This design was run with modified .lib files in place of the original ASAP7 PDK's. Gate delays, capacitances and power were changed (see the excerpt below), so these are not the results of the original ASAP7. The PDK's .lef, .gds and wire RC files are unchanged.

--- src/rtl/seven_seg_scanner.sv ---
// Scan controller for a multiplexed common-anode seven-segment display.
// Double-buffered display data is committed only at frame boundaries.
module seven_seg_scanner #(
    parameter int NUM_DIGITS   = 4,
    parameter int PRESCALE     = 50000,
    parameter int BLANK_CYCLES = 16
) (
    input  logic                    clk,
    input  logic                    reset,
    input  logic                    wr_en,
    input  logic [4*NUM_DIGITS-1:0] wr_data,
    output logic                    wr_ready,
    input  logic                    lz_blank,
    output logic [3:0]              digit,
    output logic [NUM_DIGITS-1:0]   an_n,
    output logic                    frame_done
);

    localparam int CW = (PRESCALE > 1) ? $clog2(PRESCALE) : 1;
    localparam int IW = $clog2(NUM_DIGITS);
    localparam logic [CW-1:0] CNT_LAST   = CW'(PRESCALE - 1);
    localparam logic [CW-1:0] BLANK_LAST = CW'(BLANK_CYCLES - 1);
    localparam logic [IW-1:0] IDX_LAST   = IW'(NUM_DIGITS - 1);

    typedef enum logic {BLANK, ON} phase_t;

    phase_t                  state, state_nxt;
    logic [4*NUM_DIGITS-1:0] active, active_nxt, pending;
    logic                    pending_valid;
    logic [CW-1:0]           cnt, cnt_nxt;
    logic [IW-1:0]           idx, idx_nxt;
    logic                    slot_end, frame_end, accept;
    logic [NUM_DIGITS:0]     zero_above;
    logic [NUM_DIGITS-1:0]   an_n_nxt;
    logic [3:0]              digit_nxt;
    logic                    frame_done_nxt;

    assign wr_ready = !pending_valid;

    always_ff @(posedge clk or posedge reset) begin
        if (reset) state <= BLANK;
        else       state <= state_nxt;
    end

    // Output registers are loaded from next-cycle state so they line up with cnt/idx.
    always_comb begin
        state_nxt      = state;
        slot_end       = (cnt == CNT_LAST);
        frame_end      = slot_end && (idx == IDX_LAST);
        accept         = wr_en && !pending_valid;
        cnt_nxt        = slot_end ? '0 : cnt + 1'b1;
        idx_nxt        = idx;
        active_nxt     = active;
        an_n_nxt       = '1;
        digit_nxt      = '0;
        zero_above     = '0;

        if (slot_end) idx_nxt = (idx == IDX_LAST) ? '0 : idx + 1'b1;

        if (frame_end) begin
            if (accept)             active_nxt = wr_data;
            else if (pending_valid) active_nxt = pending;
        end

        case (state)
            BLANK: if (cnt == BLANK_LAST) state_nxt = ON;
            ON:    if (slot_end)          state_nxt = BLANK;
            default:                      state_nxt = BLANK;
        endcase

        zero_above[NUM_DIGITS] = 1'b1;
        for (int i = NUM_DIGITS - 1; i >= 0; i--)
            zero_above[i] = zero_above[i+1] && (active_nxt[4*i +: 4] == 4'h0);

        for (int i = 0; i < NUM_DIGITS; i++) begin
            if (idx_nxt == IW'(i)) begin
                digit_nxt = active_nxt[4*i +: 4];
                if (state_nxt == ON && !(lz_blank && i != 0 && zero_above[i]))
                    an_n_nxt[i] = 1'b0;
            end
        end

        frame_done_nxt = (idx_nxt == IDX_LAST) && (cnt_nxt == CNT_LAST);
    end

    always_ff @(posedge clk or posedge reset) begin
        if (reset) begin
            active        <= '0;
            pending       <= '0;
            pending_valid <= 1'b0;
            cnt           <= '0;
            idx           <= '0;
            an_n          <= '1;
            digit         <= '0;
            frame_done    <= 1'b0;
        end else begin
            cnt        <= cnt_nxt;
            idx        <= idx_nxt;
            active     <= active_nxt;
            an_n       <= an_n_nxt;
            digit      <= digit_nxt;
            frame_done <= frame_done_nxt;
            if (frame_end) begin
                pending_valid <= 1'b0;
            end else if (accept) begin
                pending       <= wr_data;
                pending_valid <= 1'b1;
            end
        end
    end

endmodule

--- config.mk ---
export PLATFORM = asap7
export DESIGN_NAME = seven_seg_scanner
export DESIGN_NICKNAME = d
export VERILOG_FILES = /design/src/rtl/seven_seg_scanner.sv
export SDC_FILE = /design/constraint.sdc
export NUM_CORES = 1
export LEC_CHECK = 0
export ABC_AREA = 1
export BC_NLDM_LIB_FILES = /design/modified/asap7sc7p5t_AO_RVT_FF_nldm_211120.lib /design/modified/asap7sc7p5t_INVBUF_RVT_FF_nldm_220122.lib /design/modified/asap7sc7p5t_OA_RVT_FF_nldm_211120.lib /design/modified/asap7sc7p5t_SIMPLE_RVT_FF_nldm_211120.lib /design/modified/asap7sc7p5t_SEQ_RVT_FF_nldm_220123.lib
export BUFFER_PORTS_ARGS = -buffer_cell BUFx2_ASAP7_75t_R
export CAP_MARGIN = 15
export CORE_UTILIZATION = 41
export CORNER = BC
export DETAILED_ROUTE_END_ITERATION = 16
export GPL_TIMING_DRIVEN = 0
export PLACE_DENSITY = 0.68
export SLEW_MARGIN = 20
export SYNTH_ARGS = -nofsm -noshare
export SYNTH_HDL_FRONTEND = slang
export SYNTH_SLANG_ARGS = --single-unit
export TNS_END_PERCENT = 50
--- constraint.sdc ---
# times in ps, capacitances in fF
create_clock -name clk -period 470 [get_ports clk]
set_clock_uncertainty 15 [all_clocks]
set_input_delay 94 -clock clk [delete_from_list [all_inputs] [get_ports clk]]
set_output_delay 94 -clock clk [all_outputs]
set_load 1 [all_outputs]
--- asap7_excerpts/config.mk ---
# Excerpt of asap7/config.mk
# A value set with ?= is a default, which the design's own settings replace.
export DONT_USE_CELLS          = *x1p*_ASAP7* *xp*_ASAP7*
export DONT_USE_CELLS          += SDF* ICG*
export IO_PLACER_H             ?= M4
export IO_PLACER_V             ?= M5
export MIN_ROUTING_LAYER       ?= M2
export MIN_CLK_ROUTING_LAYER   ?= M4
export MAX_ROUTING_LAYER       ?= M7
--- asap7_excerpts/tech.lef ---
# Excerpt of asap7/lef/asap7_tech_1x_201209.lef
LAYER M1
  TYPE ROUTING ;
  DIRECTION VERTICAL ;
  PITCH 0.036 ;
  WIDTH 0.018 ;
END M1
LAYER M2
  TYPE ROUTING ;
  DIRECTION HORIZONTAL ;
  WIDTH 0.018 ;
  PITCH 0.045 0.036 ;
END M2
LAYER M3
  TYPE ROUTING ;
  DIRECTION VERTICAL ;
  PITCH 0.036 ;
  WIDTH 0.018 ;
END M3
LAYER M4
  TYPE ROUTING ;
  DIRECTION HORIZONTAL ;
  PITCH 0.048 ;
  WIDTH 0.024 ;
END M4
LAYER M5
  TYPE ROUTING ;
  DIRECTION VERTICAL ;
  PITCH 0.048 ;
  WIDTH 0.024 ;
END M5
LAYER M6
  TYPE ROUTING ;
  DIRECTION HORIZONTAL ;
  PITCH 0.064 ;
  WIDTH 0.032 ;
END M6
LAYER M7
  TYPE ROUTING ;
  DIRECTION VERTICAL ;
  PITCH 0.064 ;
  WIDTH 0.032 ;
  TYPE ROUTING ;
  DIRECTION VERTICAL ;
END M7
# Excerpt of asap7/lef/asap7sc7p5t_28_R_1x_220121a.lef
SITE asap7sc7p5t
  CLASS CORE ;
  SIZE 0.054 BY 0.270 ;
END asap7sc7p5t
--- asap7_excerpts/setRC.tcl ---
# Excerpt of asap7/setRC.tcl
# Resistance in kohm and capacitance in fF, per um of wire. Final timing uses extracted values instead.
set_layer_rc -layer M2 -resistance 4.62311E-02 -capacitance 1.84542E-01
set_layer_rc -layer M3 -resistance 3.63251E-02 -capacitance 1.53955E-01
set_layer_rc -layer M4 -resistance 2.03083E-02 -capacitance 1.89434E-01
set_layer_rc -layer M5 -resistance 1.93005E-02 -capacitance 1.71593E-01
set_layer_rc -layer M6 -resistance 1.18619E-02 -capacitance 1.76146E-01
set_layer_rc -layer M7 -resistance 1.25311E-02 -capacitance 1.47030E-01
set_wire_rc -signal -resistance 3.23151E-02 -capacitance 1.73323E-01
set_wire_rc -clock -resistance 5.13971E-02 -capacitance 1.44549E-01
--- asap7_excerpts/modified/cells.lib ---
/* modified .lib: these are not the original PDK's values */
/* Excerpt of the modified library that the flow read. Cells: for some kinds of gate, the type with
   the most total area after synthesis of run 1. Some cells of the worst setup path after synthesis
   of run 1 are included. Delay tables are given for some arcs of that path, cut to the rows and
   columns near its slews and loads. Of an arc's conditions, only those that set its delay on the
   path are kept. The other tables are samples, cut to their first index points. Units and nominal
   conditions, the same in each file, are given once. Everything else is left out. */
/* /design/modified/asap7sc7p5t_AO_RVT_FF_nldm_211120.lib (modified) */
library (asap7sc7p5t_AO_RVT_FF_nldm_211120) {
  delay_model : table_lookup;
  capacitive_load_unit (1,ff);
  leakage_power_unit : "1pW";
  time_unit : "1ps";
  voltage_unit : "1V";
  nom_voltage : 0.77;
  lu_table_template (delay_template_7x7_x1) {
    variable_1 : input_net_transition;
    variable_2 : total_output_net_capacitance;
  }
  cell (AOI21x1_ASAP7_75t_R) {
    area : 0.11664;
    leakage_power () {
      value : 117.957;
    }
    pin (Y) {
      direction : output;
      function : "(!A1 * !B) + (!A2 * !B)";
      timing () {
        related_pin : "A1";
        timing_sense : negative_unate;
        timing_type : combinational;
        cell_rise (delay_template_7x7_x1) {
          index_1 ("5, 10, 20");
          index_2 ("0.36, 0.72");
          values ( \
            "3.28248, 3.8524", \
            "3.79959, 4.43318", \
            "4.50709, 5.23663" \
          );
        }
      }
    }
    pin (A1) {
      direction : input;
      capacitance : 1.51254;
      rise_capacitance : 1.4924;
      fall_capacitance : 1.51254;
    }
    pin (A2) {
      direction : input;
      capacitance : 1.32952;
      rise_capacitance : 1.32838;
      fall_capacitance : 1.32952;
    }
    pin (B) {
      direction : input;
      capacitance : 1.51478;
      rise_capacitance : 1.51478;
      fall_capacitance : 1.51174;
    }
  }
}
/* /design/modified/asap7sc7p5t_INVBUF_RVT_FF_nldm_220122.lib (modified) */
library (asap7sc7p5t_INVBUF_RVT_FF_nldm_211120) {
  lu_table_template (delay_template_7x7_x1) {
    variable_1 : input_net_transition;
    variable_2 : total_output_net_capacitance;
  }
  cell (BUFx12f_ASAP7_75t_R) {
    area : 0.26244;
    leakage_power () {
      value : 401.832;
    }
    pin (Y) {
      direction : output;
      function : "A";
    }
    pin (A) {
      direction : input;
      capacitance : 2.83591;
      rise_capacitance : 2.83591;
      fall_capacitance : 2.83063;
    }
  }
  cell (BUFx2_ASAP7_75t_R) {
    area : 0.0729;
    pin (Y) {
      direction : output;
      function : "A";
      timing () {
        related_pin : "A";
        timing_sense : positive_unate;
        timing_type : combinational;
        cell_fall (delay_template_7x7_x1) {
          index_1 ("10, 20, 40");
          index_2 ("2.88, 5.76, 11.52");
          values ( \
            "12.4165, 15.1425, 20.1393", \
            "14.6732, 17.4012, 22.3675", \
            "18.1896, 21.0106, 26.0422" \
          );
        }
      }
    }
    pin (A) {
      direction : input;
      capacitance : 0.628976;
      rise_capacitance : 0.628976;
      fall_capacitance : 0.62861;
    }
  }
  cell (INVx1_ASAP7_75t_R) {
    area : 0.04374;
    leakage_power () {
      value : 41.0964;
    }
    pin (Y) {
      direction : output;
      function : "!A";
      timing () {
        related_pin : "A";
        timing_sense : negative_unate;
        timing_type : combinational;
        cell_rise (delay_template_7x7_x1) {
          index_1 ("5, 10");
          index_2 ("1.44, 2.88, 5.76");
          values ( \
            "5.8976, 9.07904, 15.354", \
            "7.2811, 10.4482, 16.7559" \
          );
        }
      }
    }
    pin (A) {
      direction : input;
      capacitance : 0.711065;
      rise_capacitance : 0.711025;
      fall_capacitance : 0.711065;
    }
  }
}
/* /design/modified/asap7sc7p5t_OA_RVT_FF_nldm_211120.lib (modified) */
library (asap7sc7p5t_OA_RVT_FF_nldm_211120) {
  lu_table_template (delay_template_7x7_x1) {
    variable_1 : input_net_transition;
    variable_2 : total_output_net_capacitance;
  }
  cell (OA21x2_ASAP7_75t_R) {
    area : 0.10206;
    leakage_power () {
      value : 156.279;
    }
    pin (Y) {
      direction : output;
      function : "(A1 * B) + (A2 * B)";
      timing () {
        related_pin : "B";
        timing_sense : positive_unate;
        timing_type : combinational;
        when : "(A1 * !A2)";
        cell_rise (delay_template_7x7_x1) {
          index_1 ("5, 10, 20");
          index_2 ("1.44, 2.88");
          values ( \
            "12.1654, 14.0786", \
            "12.854, 14.766", \
            "14.1987, 16.108" \
          );
        }
      }
    }
    pin (A1) {
      direction : input;
      capacitance : 0.531787;
      rise_capacitance : 0.524703;
      fall_capacitance : 0.531787;
    }
    pin (A2) {
      direction : input;
      capacitance : 0.557701;
      rise_capacitance : 0.557701;
      fall_capacitance : 0.557642;
    }
    pin (B) {
      direction : input;
      capacitance : 0.547236;
      rise_capacitance : 0.547236;
      fall_capacitance : 0.541157;
    }
  }
}
/* /design/modified/asap7sc7p5t_SIMPLE_RVT_FF_nldm_211120.lib (modified) */
library (asap7sc7p5t_SIMPLE_RVT_FF_nldm_250407) {
  lu_table_template (delay_template_7x7) {
    variable_1 : input_net_transition;
    variable_2 : total_output_net_capacitance;
  }
  power_lut_template (power_template_7x7) {
    variable_1 : input_transition_time;
    variable_2 : total_output_net_capacitance;
  }
  cell (AND2x2_ASAP7_75t_R) {
    area : 0.08748;
    cell_leakage_power : 142.568;
    leakage_power () {
      value : 142.568;
    }
    pin (Y) {
      direction : output;
      function : "(A * B)";
      timing () {
        related_pin : "A";
        timing_sense : positive_unate;
        timing_type : combinational;
        cell_rise (delay_template_7x7) {
          index_1 ("5, 10, 20");
          index_2 ("1.44, 2.88, 5.76");
          values ( \
            "14.0734, 16.4832, 20.6401", \
            "15.0128, 17.4203, 21.5717", \
            "16.6892, 19.1095, 23.2732" \
          );
        }
      }
    }
    pin (A) {
      direction : input;
      capacitance : 0.480698;
      rise_capacitance : 0.480698;
      fall_capacitance : 0.471101;
    }
    pin (B) {
      direction : input;
      capacitance : 0.490459;
      rise_capacitance : 0.489718;
      fall_capacitance : 0.490459;
    }
  }
  cell (NAND2x1_ASAP7_75t_R) {
    area : 0.08748;
    cell_leakage_power : 61.3392;
    leakage_power () {
      value : 61.3392;
    }
    pin (Y) {
      direction : output;
      function : "(!A) + (!B)";
      timing () {
        related_pin : "B";
        timing_sense : negative_unate;
        timing_type : combinational;
        cell_rise (delay_template_7x7) {
          index_1 ("5, 10, 20");
          index_2 ("0.72, 1.44, 2.88");
          values ( \
            "4.23613, 5.65222, 8.3485", \
            "5.30663, 6.74315, 9.44534", \
            "6.83142, 8.7312, 11.7401" \
          );
        }
      }
      internal_power () {
        related_pin : "B";
        rise_power (power_template_7x7) {
          index_1 ("5, 10");
          index_2 ("0.72, 1.44, 2.88");
          values ( \
            "0.225323, 0.246351, 0.265591", \
            "0.205508, 0.223752, 0.244972" \
          );
        }
      }
    }
    pin (A) {
      direction : input;
      capacitance : 0.971082;
      rise_capacitance : 0.971082;
      fall_capacitance : 0.940779;
    }
    pin (B) {
      direction : input;
      capacitance : 0.972495;
      rise_capacitance : 0.971046;
      fall_capacitance : 0.972495;
    }
  }
  cell (NOR2x1_ASAP7_75t_R) {
    area : 0.08748;
    cell_leakage_power : 47.7078;
    leakage_power () {
      value : 47.7078;
    }
    pin (Y) {
      direction : output;
      function : "(!A * !B)";
      timing () {
        related_pin : "A";
        timing_sense : negative_unate;
        timing_type : combinational;
        cell_rise (delay_template_7x7) {
          index_1 ("5, 10");
          index_2 ("0.72, 1.44, 2.88");
          values ( \
            "3.5695, 4.56331, 6.50707", \
            "4.21066, 5.23619, 7.18968" \
          );
        }
      }
      timing () {
        related_pin : "B";
        timing_sense : negative_unate;
        timing_type : combinational;
        cell_fall (delay_template_7x7) {
          index_1 ("5, 10, 20, 40");
          index_2 ("0.72, 1.44, 2.88, 5.76");
          values ( \
            "2.99759, 3.94575, 5.75172, 9.26578", \
            "3.68874, 4.71761, 6.54118, 10.0775", \
            "4.58135, 5.94178, 8.11736, 11.7059", \
            "5.78042, 7.54879, 10.4038, 14.8481" \
          );
        }
      }
      internal_power () {
        related_pin : "B";
        rise_power (power_template_7x7) {
          index_1 ("5, 10");
          index_2 ("0.72, 1.44, 2.88");
          values ( \
            "0.320527, 0.327935, 0.333892", \
            "0.312292, 0.318435, 0.32653" \
          );
        }
      }
    }
    pin (A) {
      direction : input;
      capacitance : 0.91513;
      rise_capacitance : 0.88431;
      fall_capacitance : 0.91513;
    }
    pin (B) {
      direction : input;
      capacitance : 0.92752;
      rise_capacitance : 0.92752;
      fall_capacitance : 0.925873;
    }
  }
  cell (OR5x1_ASAP7_75t_R) {
    area : 0.11664;
    cell_leakage_power : 77.4423;
    leakage_power () {
      value : 77.4423;
    }
    pin (Y) {
      direction : output;
      function : "(A) + (B) + (C) + (D) + (E)";
      timing () {
        related_pin : "A";
        timing_sense : positive_unate;
        timing_type : combinational;
        cell_rise (delay_template_7x7) {
          index_1 ("5, 10");
          index_2 ("0.72, 1.44");
          values ( \
            "8.8645, 10.4483", \
            "9.98777, 11.5713" \
          );
        }
      }
    }
    pin (A) {
      direction : input;
      capacitance : 0.527626;
      rise_capacitance : 0.527626;
      fall_capacitance : 0.525855;
    }
    pin (B) {
      direction : input;
      capacitance : 0.485905;
      rise_capacitance : 0.475308;
      fall_capacitance : 0.485905;
    }
    pin (C) {
      direction : input;
      capacitance : 0.484041;
      rise_capacitance : 0.47293;
      fall_capacitance : 0.484041;
    }
    pin (D) {
      direction : input;
      capacitance : 0.484418;
      rise_capacitance : 0.472445;
      fall_capacitance : 0.484418;
    }
    pin (E) {
      direction : input;
      capacitance : 0.522334;
      rise_capacitance : 0.509597;
      fall_capacitance : 0.522334;
    }
  }
  cell (TIEHIx1_ASAP7_75t_R) {
    area : 0.04374;
    cell_leakage_power : 0.726471;
    leakage_power () {
      value : 0.726471;
    }
    pin (H) {
      direction : output;
      function : "1";
    }
  }
  cell (XOR2x2_ASAP7_75t_R) {
    area : 0.16038;
    cell_leakage_power : 175.069;
    leakage_power () {
      value : 175.069;
    }
    pin (Y) {
      direction : output;
      function : "(A * !B) + (!A * B)";
      timing () {
        related_pin : "A";
        timing_sense : non_unate;
        timing_type : combinational;
        cell_rise (delay_template_7x7) {
          index_1 ("5, 10, 20");
          index_2 ("1.44, 2.88, 5.76");
          values ( \
            "21.8279, 24.2709, 28.4294", \
            "23.2145, 25.6613, 29.8191", \
            "25.6259, 28.0747, 32.2351" \
          );
        }
      }
    }
    pin (A) {
      direction : input;
      capacitance : 1.17507;
      rise_capacitance : 1.08409;
      fall_capacitance : 1.17507;
    }
    pin (B) {
      direction : input;
      capacitance : 1.27645;
      rise_capacitance : 1.27645;
      fall_capacitance : 1.26874;
    }
  }
}
/* /design/modified/asap7sc7p5t_SEQ_RVT_FF_nldm_220123.lib (modified) */
library (asap7sc7p5t_SEQ_RVT_FF_nldm_220123) {
  lu_table_template (delay_template_7x7) {
    variable_1 : input_net_transition;
    variable_2 : total_output_net_capacitance;
  }
  power_lut_template (passive_power_template_7x1) {
    variable_1 : input_transition_time;
  }
  cell (DFFASRHQNx1_ASAP7_75t_R) {
    area : 0.37908;
    leakage_power () {
      value : 184.951;
    }
    pin (QN) {
      direction : output;
      function : "IQN";
      timing () {
        related_pin : "CLK";
        timing_sense : non_unate;
        timing_type : rising_edge;
        cell_rise (delay_template_7x7) {
          index_1 ("5, 10");
          index_2 ("0.72, 1.44");
          values ( \
            "33.9884, 37.2377", \
            "35.3823, 38.6409" \
          );
        }
      }
    }
    pin (CLK) {
      direction : input;
      capacitance : 0.457868;
      rise_capacitance : 0.457868;
      fall_capacitance : 0.457692;
      internal_power () {
        when : "(!D * !RESETN * !SETN * !QN)";
        rise_power (passive_power_template_7x1) {
          index_1 ("5, 10, 20");
          values ( \
            "0.277635, 0.273618, 0.269727" \
          );
        }
      }
    }
    pin (D) {
      direction : input;
      capacitance : 0.56732;
      rise_capacitance : 0.56732;
      fall_capacitance : 0.564665;
    }
    pin (RESETN) {
      direction : input;
      capacitance : 0.730647;
      rise_capacitance : 0.730647;
      fall_capacitance : 0.728276;
    }
    pin (SETN) {
      direction : input;
      capacitance : 1.05966;
      rise_capacitance : 1.05752;
      fall_capacitance : 1.05966;
    }
    ff (IQN,IQNN) {
      clear : "!SETN";
      clocked_on : "CLK";
      next_state : "!D";
      preset : "!RESETN";
    }
  }
}
The following results are with the modified .lib, not the original.
After elaboration in Yosys (flattened, before gate mapping)
Cells that the tools add are included.

Add/sub/neg operators: 2. Equal/unequal tests: 7. Muxes and demuxes: 23. Bitwise gates (word level): 2. Reduce and logical (&&, ||, !) cells: 21.

Operators with widths (count): $mux W16 (4); $eq A16 B16 Y1 const B (2); $add A16 B1 Y16 const B (1); $eq A16 B4 Y1 const B (1); $mux W4 (4); $logic_not A4 Y1 (3); $mux W1 (12); $logic_and A1 B1 Y1 (11); $eq A2 B2 Y1 const B (3); $logic_not A1 Y1 (4); $mux W2 (2); $add A2 B1 Y2 const B (1); $eq A2 B1 Y1 const B (1); $logic_not A2 Y1 (1); $not A1 Y1 (2); $pmux W1 S2 (1); $reduce_and A2 Y1 (1); $reduce_bool A2 Y1 (1).

Register bits after elaboration: 61. Input bits: 20.

Logic depth before layout (Yosys ltp)
Gate-level depths: netlist of run 1.

Word-level depth: 12. Mapped depth: 14.

Worst setup path before layout of run 1
Ideal clock, no wire load.

Path kind: input -> register. Start point: input port wr_en. End point: register an_n[3]. Library setup time: 13.6 ps. Arrival time: 175.4 ps. Data required time: 441.4 ps. Path slack: 266.0 ps. Stages: 11. Cells stage by stage: INVx1 > NOR2x1 > BUFx2 > NAND2x1 > OA21x2 > NOR3x1 > NOR2x1 > NAND2x1 > NOR2x1 > NOR2x1 > NAND2x1.

Longest elaborated chain between the ends: 9.

RTL lines: from (decl) (line 10) `input logic wr_en,`; $logic_and A1 B1 Y1 (line 50) `accept = wr_en && !pending_valid;`; $mux W16 (line 61) `if (accept) active_nxt = wr_data;`; $mux W16 (line 60) `if (frame_end) begin`; $logic_not A4 Y1 (line 73) `zero_above[i] = zero_above[i+1] && (active_nxt[4*i +: 4] == 4'h0);`; $logic_and A1 B1 Y1 (line 78) `if (state_nxt == ON && !(lz_blank && i != 0 && zero_above[i]))`; $logic_not A1 Y1 (line 78); $logic_and A1 B1 Y1 (line 78); $mux W1 (line 78); $mux W1 (line 76) `if (idx_nxt == IW'(i)) begin`; net an_n_nxt[3] (line 34) `logic [NUM_DIGITS-1:0] an_n_nxt;`; to (signal assigned) (line 100) `an_n <= an_n_nxt;`; to (decl) (line 15) `output logic [NUM_DIGITS-1:0] an_n,`.

The timed path passes the listed nets, and every way through them passes these cells. A chain may end at the register's enable or synchronous reset.

Worst setup path after layout of run 1
Start point: register pending_valid. End point: output port wr_ready.

Longest elaborated chain between the ends: 1.

RTL lines: from (decl) (line 29) `logic pending_valid;`; from (signal assigned) (line 90) `pending_valid <= 1'b0;`; from (signal assigned) (line 104) `pending_valid <= 1'b0;`; from (signal assigned) (line 107) `pending_valid <= 1'b1;`; $logic_not A1 Y1 (line 38) `assign wr_ready = !pending_valid;`; to (decl) (line 12) `output logic wr_ready,`.

No other way between the ends.

Cells and area after synthesis of run 1, for the excerpt's cell types
Cells by type: DFFASRHQNx1 (count 61, total area 23.124 µm²); NOR2x1 (count 104, total area 9.098 µm²); NAND2x1 (count 42, total area 3.674 µm²); AOI21x1 (count 30, total area 3.499 µm²); INVx1 (count 72, total area 3.149 µm²); OA21x2 (count 19, total area 1.939 µm²); AND2x2 (count 6, total area 0.525 µm²); BUFx12f (count 2, total area 0.525 µm²); BUFx2 (count 5, total area 0.364 µm²); XOR2x2 (count 2, total area 0.321 µm²); OR5x1 (count 1, total area 0.117 µm²); TIEHIx1 (count 1, total area 0.044 µm²); types not in the excerpt (20) (count 78, total area 10.148 µm²); all cells (count 423, total area 56.527 µm²).

Worst setup path after synthesis of run 1, arc by arc
Ideal clock, no wire load.

Path kind: input -> register. Input arrival: 94.0 ps.

Arcs: INVx1 (pins A->Y, edges fall->rise, input transition 0.0 ps, fanout 2, output load 1.70 fF, arc delay 5.1 ps, arrival at the output 99.1 ps); NOR2x1 (pins B->Y, edges rise->fall, input transition 9.1 ps, fanout 6, output load 4.52 fF, arc delay 8.4 ps, arrival at the output 107.5 ps); BUFx2 (pins A->Y, edges fall->fall, input transition 14.1 ps, fanout 10, output load 9.31 fF, arc delay 19.1 ps, arrival at the output 126.6 ps); NAND2x1 (pins B->Y, edges fall->rise, input transition 18.6 ps, fanout 1, output load 0.55 fF, arc delay 6.2 ps, arrival at the output 132.8 ps); OA21x2 (pins B->Y, edges rise->rise, input transition 6.7 ps, fanout 1, output load 1.13 fF, arc delay 12.0 ps, arrival at the output 144.8 ps); NOR3x1 (pins B->Y, edges rise->fall, input transition 5.9 ps, fanout 1, output load 0.92 fF, arc delay 4.8 ps, arrival at the output 149.6 ps); NOR2x1 (pins A->Y, edges fall->rise, input transition 7.0 ps, fanout 3, output load 2.61 fF, arc delay 6.4 ps, arrival at the output 156.0 ps); NAND2x1 (pins A->Y, edges rise->fall, input transition 9.6 ps, fanout 1, output load 0.93 fF, arc delay 4.7 ps, arrival at the output 160.7 ps); NOR2x1 (pins B->Y, edges fall->rise, input transition 5.1 ps, fanout 3, output load 3.10 fF, arc delay 6.4 ps, arrival at the output 167.1 ps); NOR2x1 (pins B->Y, edges rise->fall, input transition 11.0 ps, fanout 1, output load 0.97 fF, arc delay 4.1 ps, arrival at the output 171.2 ps); NAND2x1 (pins B->Y, edges fall->rise, input transition 5.9 ps, fanout 1, output load 0.57 fF, arc delay 4.1 ps, arrival at the output 175.4 ps).

Arrival time: 175.4 ps. Data required time: 441.4 ps. Path slack: 266.0 ps.

The following results are with the modified .lib, not the original.
==> flow_metrics.env, run 1 <==
export IMPL_num_vias=3500
export IMPL_place_hpwl_um=742
export IMPL_drt_wl_total_um=935
export IMPL_grt_max_degree=62
export IMPL_die_w_um=13.7
export IMPL_wl_m4_um=50
export IMPL_max_freq_mhz=4950
export IMPL_post_drt_wl_per_cell_um=1.52
export IMPL_status="completed"
export IMPL_comb_power_share_pct=12.2
export IMPL_grt_busiest_layer="M3"
export IMPL_fin_tns_setup_ps=0
export IMPL_ctsResizeCount=0
export IMPL_grt_pass1_wl_um=1590
export IMPL_die_y_um=13.7
export IMPL_cts_path_max_buffers=2
export IMPL_worst_pin_slew_ps=158
export IMPL_period_minus_slack_ps=202
export IMPL_utilization_pct=48.4
export IMPL_ys_warn_count=1
export IMPL_vdd_drop_max_v=0.00177
export IMPL_hold_violations=0
export IMPL_syn_area_per_cell_sq_um=0.134
export IMPL_cp_data_required_time_ps=361
export IMPL_drtAntennaViolNets=0
export IMPL_synthesis_instances=423
export IMPL_numCtsBuffers=9
export IMPL_leakage_nw=34.6
export IMPL_rows=43
export IMPL_io_pin_count=30
export IMPL_power_total_mw=0.323
export IMPL_reg2reg_depth=11
export IMPL_timing_final_crit_share_pct=43.0
export IMPL_swShare_pct=31.8
export IMPL_drv_slew=0
export IMPL_final_common_cell="NOR2x1"
export IMPL_port_buffers=29
export IMPL_worst_slack_ps=268
export IMPL_async_flop_share_pct=100
export IMPL_path_buf_inv=1
export IMPL_design_die_area_sq_um=189
export IMPL_drive_above_1_share_pct=22.3
export IMPL_max_slew_margin_pct=50.5
export IMPL_max_cap_violations=0
export IMPL_crit_family="flip-flops"
export IMPL_finalNetCount=543
export IMPL_crit_fanout=4
export IMPL_grt_ovfl_total=0
export IMPL_cts_root_buf="BUFx4"
export IMPL_post_place_ws_ps=246
export IMPL_end_kind="primary output"
export IMPL_finalSetupViolCount=0
export IMPL_place_congestion=0.519
export IMPL_clock_latency_ps=33
export IMPL_synth_distinct_cells=32
export IMPL_pwr_share_clk_pct=46.4
export IMPL_worst_path_stages=1
export IMPL_worst_hold_slack_ps=18.3
export IMPL_r2r_end="pending[6]"
export IMPL_hold_depth=1
export IMPL_drt_iter0_drc=40
export IMPL_avgViaCountPerCell=5.70
export IMPL_hold_path_class="reg2reg"
export IMPL_drtPass1Iterations=3
export IMPL_internal_power_mw=0.220
export IMPL_clk_pin_slew_ps=11
export IMPL_p_per_area_nw_per_um2=4920
export IMPL_place_area_sq_um=63.8
export IMPL_hold_start="pending[15]"
export IMPL_fill_cells=748
export IMPL_route_detailed_drc=0
export IMPL_stdcell_count=614
export IMPL_switching_power_mw=0.103
export IMPL_sequentialPowerShare_pct=41.3
export IMPL_ctsHoldBuffers=0
export IMPL_use_m4_pct=1.91
export IMPL_fin_area_sq_um=65.6
export IMPL_seq_area_frac_synth_pct=40.9
export IMPL_crit_path_start_kind="register"
export IMPL_rr_startpoint="cnt[0]"
export IMPL_crit_arrival_ps=93
export IMPL_core_sq_um=135
export IMPL_netlist_area_sq_um=56.5
export IMPL_m2Wirelength_um=353
export IMPL_critical_path_max_stage_delay_ps=46
export IMPL_cts_htree_levels=3
export IMPL_postCtsSetupBuffers=0
export IMPL_path_class="reg2out"
export IMPL_synth_seq_cells=61
export IMPL_min_to="pending[15]"
export IMPL_crit_chain="BUFx2"
export IMPL_antennaDiodeCount=0
export IMPL_slowest_stage="DFFASRHQNx1"
export IMPL_grt_use_total_pct=6.57
export IMPL_clock_sinks=61
export IMPL_grt_pass1_vias=3473
export IMPL_use_m3_pct=14.1
export IMPL_layout_common_cells="NOR2x1 (104), INVx1 (71), DFFASRHQNx1 (61), TIEHIx1 (61), NAND2x1 (42)"
export IMPL_synth_flop_cell="DFFASRHQNx1"
export IMPL_start_util_pct=41.7
export IMPL_grt_util_m2_pct=13.4
export IMPL_routed_wl_m3_um=503
export IMPL_rsz0062_at_grt="false"
export IMPL_dp_cells=598
export IMPL_area_growth_pct=16.1
export IMPL_r2r_slack_ps=279
export IMPL_cts_tree="done"
-- cell usage after synthesis, drive strengths merged, types with 3 or more instances --
master / n / area (sq um)
NAND3: 4 / 0.642
BUF: 11 / 1.39
AND3: 4 / 0.350
NOR3: 18 / 3.02
AOI22: 4 / 0.583
NOR2: 111 / 10.1
AO22: 4 / 0.525
NAND2: 50 / 4.84
AND2: 7 / 0.671
OAI21: 3 / 0.350
AO21: 8 / 0.758
AOI21: 30 / 3.50
OA21: 19 / 1.94
INV: 82 / 3.76
DFFASRHQN: 61 / 23.1
-- flip-flops by register name, summed over array words and instances (netlist names) --
register and count:
active 16, cnt 16, pending 16, an_n 4, digit 4, idx 2
frame_done 1, pending_valid 1, state 1
-- metal layers --
layer | up-vias | share of wire, %
M5 | 0 | 2.9
M2 | 1939 | 38
M1 | 1423 | -
M7 | - | 0
M6 | 0 | 0
M4 | 32 | 5.3
M3 | 106 | 54
-- power by group through the flow --
| stage | sequential [mW] | combinational [mW] | clock, mW |
|---|---|---|---|
| 3_5_place_dp | 0.136 | 0.0395 | 0 |
| 3_3_place_gp | 0.136 | 0.0391 | 0 |
| 5_1_grt | 0.134 | 0.0425 | 0.160 |
| 2_1_floorplan | 0.135 | 0.0315 | 0 |
| 4_1_cts | 0.134 | 0.0397 | 0.153 |
| 6_report | 0.134 | 0.0395 | 0.150 |
-- logic make-up (layout without fill, tap and decap cells) --
kind of cell	after synthesis	in the layout	synth area share [%]
AO/OA/AOI/OAI	69	69	14.0
XOR/XNOR	3	3	0.851
buffers and inverters	93	138	9.10
flip-flops	61	61	40.9
other	1	61	0.0774
AND/OR/NAND/NOR	196	196	35.1
-- how the worst max path moves through the flow --
stage	end	slack, ps	from
after floorplan	an_n[0]	238	reset
after global placement	an_n[3]	198	reset
after detailed placement	an_n[3]	246	wr_en
after CTS	wr_ready	267	pending_valid
after global routing	wr_ready	265	pending_valid
final	wr_ready	268	pending_valid
-- area by class of cell --
type	count	area, sq um	share of cell area, %
clock buffer	13	1.62	2.47
clock inverter	3	0.204	0.311
buffer	11	1.39	2.11
sequential	61	23.1	35.2
inverter	82	3.78	5.76
timing repair buffer	29	2.11	3.22
tie	61	2.67	4.07
tap	86	2.51	3.82
multi-input combinational	268	28.2	43.0
No activity file was read; power rests on OpenSTA's default activity.
==> inputs of run 2 (changes only) <==
- ABC_AREA: 1 -> 0
- clock period: 470 -> 210 ps (I/O delays scaled with it)
The following results are with the modified .lib, not the original.
==> flow_metrics.env, run 2 <==
export IMPL_synth_area_leaders="DFFASRHQNx1 (46%), NAND2x1 (6.1%), OA21x2 (4.6%), AO21x1 (3.6%), OR3x1 (3.5%)"
export IMPL_post_drt_wl_per_cell_um=1.86
export IMPL_syn_area_per_cell_sq_um=0.148
export IMPL_cp_data_required_time_ps=215
export IMPL_timing_final_crit_share_pct=107
export IMPL_synth_top_cell_area_share_pct=45.7
export IMPL_swShare_pct=29.7
export IMPL_place_hpwl_um=706
export IMPL_hold_violations=0
export IMPL_numCtsBuffers=9
export IMPL_synth_compound_area_share_pct=19.2
export IMPL_comb_power_share_pct=8.8
export IMPL_max_slew_margin_pct=46.9
export IMPL_multiInputGateArea_sq_um=24.5
export IMPL_area_growth_pct=25.8
export IMPL_max_freq_mhz=4440
export IMPL_hold_path_class="in2reg"
export IMPL_worst_slack_ps=-15.0
export IMPL_grt_pass1_vias=3450
export IMPL_ys_warn_count=1
export IMPL_drv_slew=0
export IMPL_switching_power_mw=0.196
export IMPL_violations="negative setup slack"
export IMPL_cts_root_buf="BUFx4"
export IMPL_finalNetCount=504
export IMPL_seq_area_sq_um=23.1
export IMPL_io_pin_count=30
export IMPL_seq_area_frac_synth_pct=45.7
export IMPL_synthTopCellsByCount="DFFASRHQNx1 (61), INVx1 (35), NAND2x1 (35)"
export IMPL_layout_common_cells="DFFASRHQNx1 (61), TIEHIx1 (61), BUFx2 (43)"
export IMPL_num_vias=3789
export IMPL_async_flop_share_pct=100
export IMPL_grt_max_degree=62
export IMPL_port_buffers=29
export IMPL_vdd_drop_max_v=0.00497
export IMPL_start_util_pct=42.3
export IMPL_fill_cells=650
export IMPL_drive_above_1_share_pct=39.5
export IMPL_synth_xor_xnor_area_share_pct=3.49
export IMPL_rows=40
export IMPL_status="complete, but fails checks"
export IMPL_design_die_area_sq_um=172
export IMPL_path_class="reg2reg"
export IMPL_synth_distinct_cells=40
export IMPL_synthesis_instances=342
export IMPL_worst_pin_slew_ps=170
export IMPL_finalSetupViolCount=8
export IMPL_crit_path_start_kind="register"
export IMPL_synth_simple_gate_area_share_pct=24.9
export IMPL_synth_seq_cells=61
export IMPL_rsz0062_at_grt="true"
export IMPL_pwr_share_clk_pct=46.7
export IMPL_clock_sinks=61
export IMPL_drtPass1Iterations=3
export IMPL_power_total_mw=0.661
export IMPL_synth_comb_area_leader="simple AND/OR/NAND/NOR gates"
export IMPL_synth_fa_ha_area_share_pct=0
export IMPL_netlist_area_sq_um=50.5
export IMPL_crit_fanout=5
export IMPL_clk_pin_slew_ps=11
export IMPL_ctsHoldBuffers=0
export IMPL_die_y_um=13.1
export IMPL_drt_wl_total_um=1060
export IMPL_place_congestion=0.572
export IMPL_internal_power_mw=0.465
export IMPL_grt_pass1_wl_um=1650
export IMPL_reg_top3="active (16), cnt (16), pending (16)"
export IMPL_grt_use_total_pct=7.88
export IMPL_leakage_nw=41.0
export IMPL_drtAntennaViolNets=0
export IMPL_cts_htree_levels=3
export IMPL_die_w_um=13.1
export IMPL_core_sq_um=120
export IMPL_period_minus_slack_ps=225
export IMPL_place_area_sq_um=57.8
export IMPL_cts_path_max_buffers=2
export IMPL_max_cap_violations=0
export IMPL_antennaDiodeCount=0
export IMPL_cts_tree="done"
export IMPL_drt_iter0_drc=77
export IMPL_r2r_slack_ps=-15
export IMPL_crit_arrival_ps=230
export IMPL_end_kind="register"
export IMPL_synth_flop_cell="DFFASRHQNx1"
export IMPL_clock_latency_ps=33
export IMPL_fin_area_sq_um=63.6
export IMPL_grt_ovfl_total=0
export IMPL_p_per_area_nw_per_um2=10400
export IMPL_synth_largest_area_cell="DFFASRHQNx1"
export IMPL_route_detailed_drc=0
export IMPL_synth_most_common_cell="DFFASRHQNx1"
export IMPL_avgViaCountPerCell=6.66
export IMPL_sequentialPowerShare_pct=44.4
run 2: cell count changes in the layout (fill, tap and decap cells not counted), sizes merged, moves of 13 or more:
cell | previous run | this run
AOI21 | 30 | 6
OR3 | 0 | 20
NOR2 | 111 | 18
AO21 | 8 | 21
BUF | 53 | 104
NOR3 | 18 | 2
NAND2 | 50 | 35
INV | 85 | 37
OR4 | 0 | 14
run 2: power by group through the flow:
stage	clock, mW	sequential [mW]	combinational [mW]
after global routing	0.328	0.294	0.0621
after global placement	0	0.300	0.0569
after floorplan	0	0.298	0.0434
final	0.309	0.294	0.0583
after CTS	0.314	0.294	0.0579
after detailed placement	0	0.299	0.0577
run 2: area by class of cell:
class                   count  area share [%]
plain buffers              18            2.80
clock buffers              15            2.45
clock inverters             1          0.0917
inverters                  36            2.54
multi-input cells         226            38.5
flip-flops and latches     61            36.4
well taps                  80            3.67
tie cells                  61            4.20
repair buffers             71            9.38
run 2: layer usage:
layer,GRT usage (%),up-vias,wire length [um]
M7,0,-,0
M6,0,0,0
M5,3.01,0,32
M4,2.16,30,79
M3,16.2,207,551
M2,17.2,2140,399
M1,-,1412,-
run 2: through the flow:
step                utilization, %  worst slack [ps]  std cells  TNS (ps)  hold slack [ps]
floorplan                        -             -11.5        402     -35.1             16.1
CTS                           52.5             -13.5        563     -37.0             1.50
global route                  53.2             -18.5        569     -90.0            0.153
global placement              48.4             -26.2        511      -195             17.3
finish                        53.2             -15.0        569     -63.5             2.40
detailed placement            48.4             -25.6        511      -146             17.5
run 2: timing repair:
item / in CTS / in global routing
resized for setup: 6 / 7
endpoints found under the setup margin: 10 / 9
setup buffers: 36 / 6
hold endpoints to repair: 0 / 0
cloned: 0 / 0
pin swaps: 13 / 6
run 2: cells by family after synthesis:
| group | count (synthesis) |
|---|---|
| XOR/XNOR | 11 |
| buffers and inverters | 54 |
| AND/OR/NAND/NOR | 130 |
| other | 1 |
| AO/OA/AOI/OAI | 85 |
| flip-flops | 61 |
run 2: final timing paths:
| path | startpoint | to | depth (start not counted) |
|---|---|---|---|
| setup reg to reg | cnt[3] | an_n[2] | 11 |
| hold reg to reg | active[1] | active[1] | 1 |
| min in group asynchronous | reset | frame_done | 2 |
| hold / removal | wr_data[13] | pending[13] | 2 |
| max in group asynchronous | reset | an_n[1] | 2 |
| setup / recovery | cnt[3] | an_n[2] | 11 |
run 2: worst max-delay path, stage by stage, from the launching register on:
cell and delay (ps):
DFFASRHQNx1 43, BUFx3 13, BUFx3 8, NOR2x1 4, AND4x2 29, BUFx6f 12, BUFx3 11, BUFx3 10
AO21x1 7, OA211x2 17, AND5x2 31, OR4x2 11
==> inputs of run 3 (changes only) <==
- GPL_TIMING_DRIVEN: 0 -> default
- PLACE_DENSITY: 0.68 -> 0.65
The following results are with the modified .lib, not the original.
==> flow_metrics.env, run 3 (synthesized netlist as in run 2, its figures left out) <==
export IMPL_hold_path_class="in2reg"
export IMPL_crit_path_start_kind="register"
export IMPL_leakage_nw=42.6
export IMPL_num_vias=3696
export IMPL_antennaDiodeCount=0
export IMPL_end_kind="register"
export IMPL_route_detailed_drc=0
export IMPL_die_y_um=13.1
export IMPL_finalSetupViolCount=2
export IMPL_crit_chain="AND4x1 > AND4x2 > BUFx3 > AO21x1 > OA211x2 > AND5x2 > AND5x2 > OR4x2"
export IMPL_place_hpwl_um=781
export IMPL_max_freq_mhz=4590
export IMPL_timing_final_crit_share_pct=104
export IMPL_area_growth_pct=27.8
export IMPL_path_class="reg2reg"
export IMPL_stdcell_count=577
export IMPL_vdd_drop_max_v=0.00585
export IMPL_layout_common_cells="DFFASRHQNx1 (61), TIEHIx1 (61), BUFx3 (56)"
export IMPL_finalNetCount=512
export IMPL_io_pin_count=30
export IMPL_hold_violations=0
export IMPL_reg_top3="active (16), cnt (16), pending (16)"
export IMPL_core_sq_um=120
export IMPL_grt_pass1_vias=3571
export IMPL_die_w_um=13.1
export IMPL_avgViaCountPerCell=6.41
export IMPL_grt_max_degree=28
export IMPL_post_drt_wl_per_cell_um=1.78
export IMPL_rsz0062_at_grt="true"
export IMPL_crit_family="simple AND/OR/NAND/NOR gates"
export IMPL_clk_pin_slew_ps=11
export IMPL_drtPass1Iterations=3
export IMPL_clock_sinks=61
export IMPL_grt_ovfl_total=0
export IMPL_design_die_area_sq_um=172
export IMPL_grt_use_total_pct=7.72
export IMPL_critical_path_max_stage_delay_ps=40
export IMPL_crit_fanout=4
export IMPL_grt_pass1_wl_um=1670
export IMPL_place_congestion=0.596
export IMPL_status="complete, but fails checks"
export IMPL_max_cap_violations=0
export IMPL_max_slew_margin_pct=78.4
export IMPL_drt_wl_total_um=1030
export IMPL_power_total_mw=0.651
export IMPL_drv_slew=0
export IMPL_numCtsBuffers=9
export IMPL_post_place_ws_ps=-4.20
export IMPL_path_buf_inv=1
export IMPL_cts_htree_levels=3
export IMPL_place_area_sq_um=61.0
export IMPL_utilization_pct=54.0
export IMPL_drt_iter0_drc=109
export IMPL_cp_common_cell="AND5x2"
export IMPL_cts_tree="done"
export IMPL_start_util_pct=42.3
export IMPL_period_minus_slack_ps=218
export IMPL_worst_pin_slew_ps=69.1
export IMPL_violations="negative setup slack"
export IMPL_p_per_area_nw_per_um2=10100
export IMPL_drtAntennaViolNets=0
export IMPL_cp_data_required_time_ps=215
export IMPL_slowest_stage="DFFASRHQNx1"
export IMPL_drive_above_1_share_pct=39.8
export IMPL_clock_latency_ps=32
export IMPL_worst_slack_ps=-7.65
export IMPL_fin_area_sq_um=64.6
export IMPL_port_buffers=29
export IMPL_rows=40
export IMPL_ctsHoldBuffers=0
export IMPL_cts_root_buf="BUFx4"
export IMPL_crit_arrival_ps=223
export IMPL_dp_cells=544
export IMPL_cts_path_max_buffers=2
==> run 3: cell types whose count changed in the layout (fill, tap and decap cells not counted), sizes merged <==
cell	delta
BUF	+5
INV	+3
==> run 3: stage by stage <==
| stage | hold WS (ps) | TNS (ps) |
|---|---|---|
| global placement | 18.0 | -3.03 |
| floorplan | 16.1 | -35.1 |
| CTS | 2.02 | -8.50 |
| finish | 3.06 | -14.7 |
| detailed placement | 18.3 | -7.95 |
| global route | 1.71 | -30.0 |
==> run 3: routing by layer <==
layer	wire length, um	track usage [%]	up-vias
M1	-	-	1428
M3	557	17.0	170
M5	31	2.84	0
M2	373	16.3	2066
M7	0	0	-
M4	63	1.49	32
M6	0	0	0
==> run 3: final timing paths <==
check                            from    endpoint  slack (ps)  depth (start not counted)
max reg2reg                    cnt[7]     an_n[2]          -8                          8
min reg2reg                 active[1]   active[1]          20                          1
max in group asynchronous       reset  pending[8]         121                          3
min                        wr_data[4]  pending[4]           3                          2
max                            cnt[7]     an_n[2]          -8                          8
min in group asynchronous       reset     cnt[15]           5                          2
==> run 3: cell type report <==
cell class / count / area, sq um
Fill cell: 669 / 55.0
Multi-Input combinational cell: 226 / 24.5
Sequential cell: 61 / 23.1
Timing Repair Buffer: 97 / 8.73
Tie cell: 61 / 2.67
Tap cell: 80 / 2.33
Inverter: 36 / 1.59
Clock buffer: 12 / 1.34
Clock inverter: 4 / 0.262
==> run 3: power breakdown <==
group	switching (mW)	total, mW	internal, mW
clock network	0.152	0.299	0.147
registers	0.0115	0.294	0.282
logic	0.0340	0.0580	0.0240
==> run 3: timing repair <==
action                                  4_1_cts  5_1_grt
endpoints found under the setup margin        4        8
gates cloned                                  0        0
resized for setup                             4        8
pin swaps                                     8       11
setup buffers                                 7       11
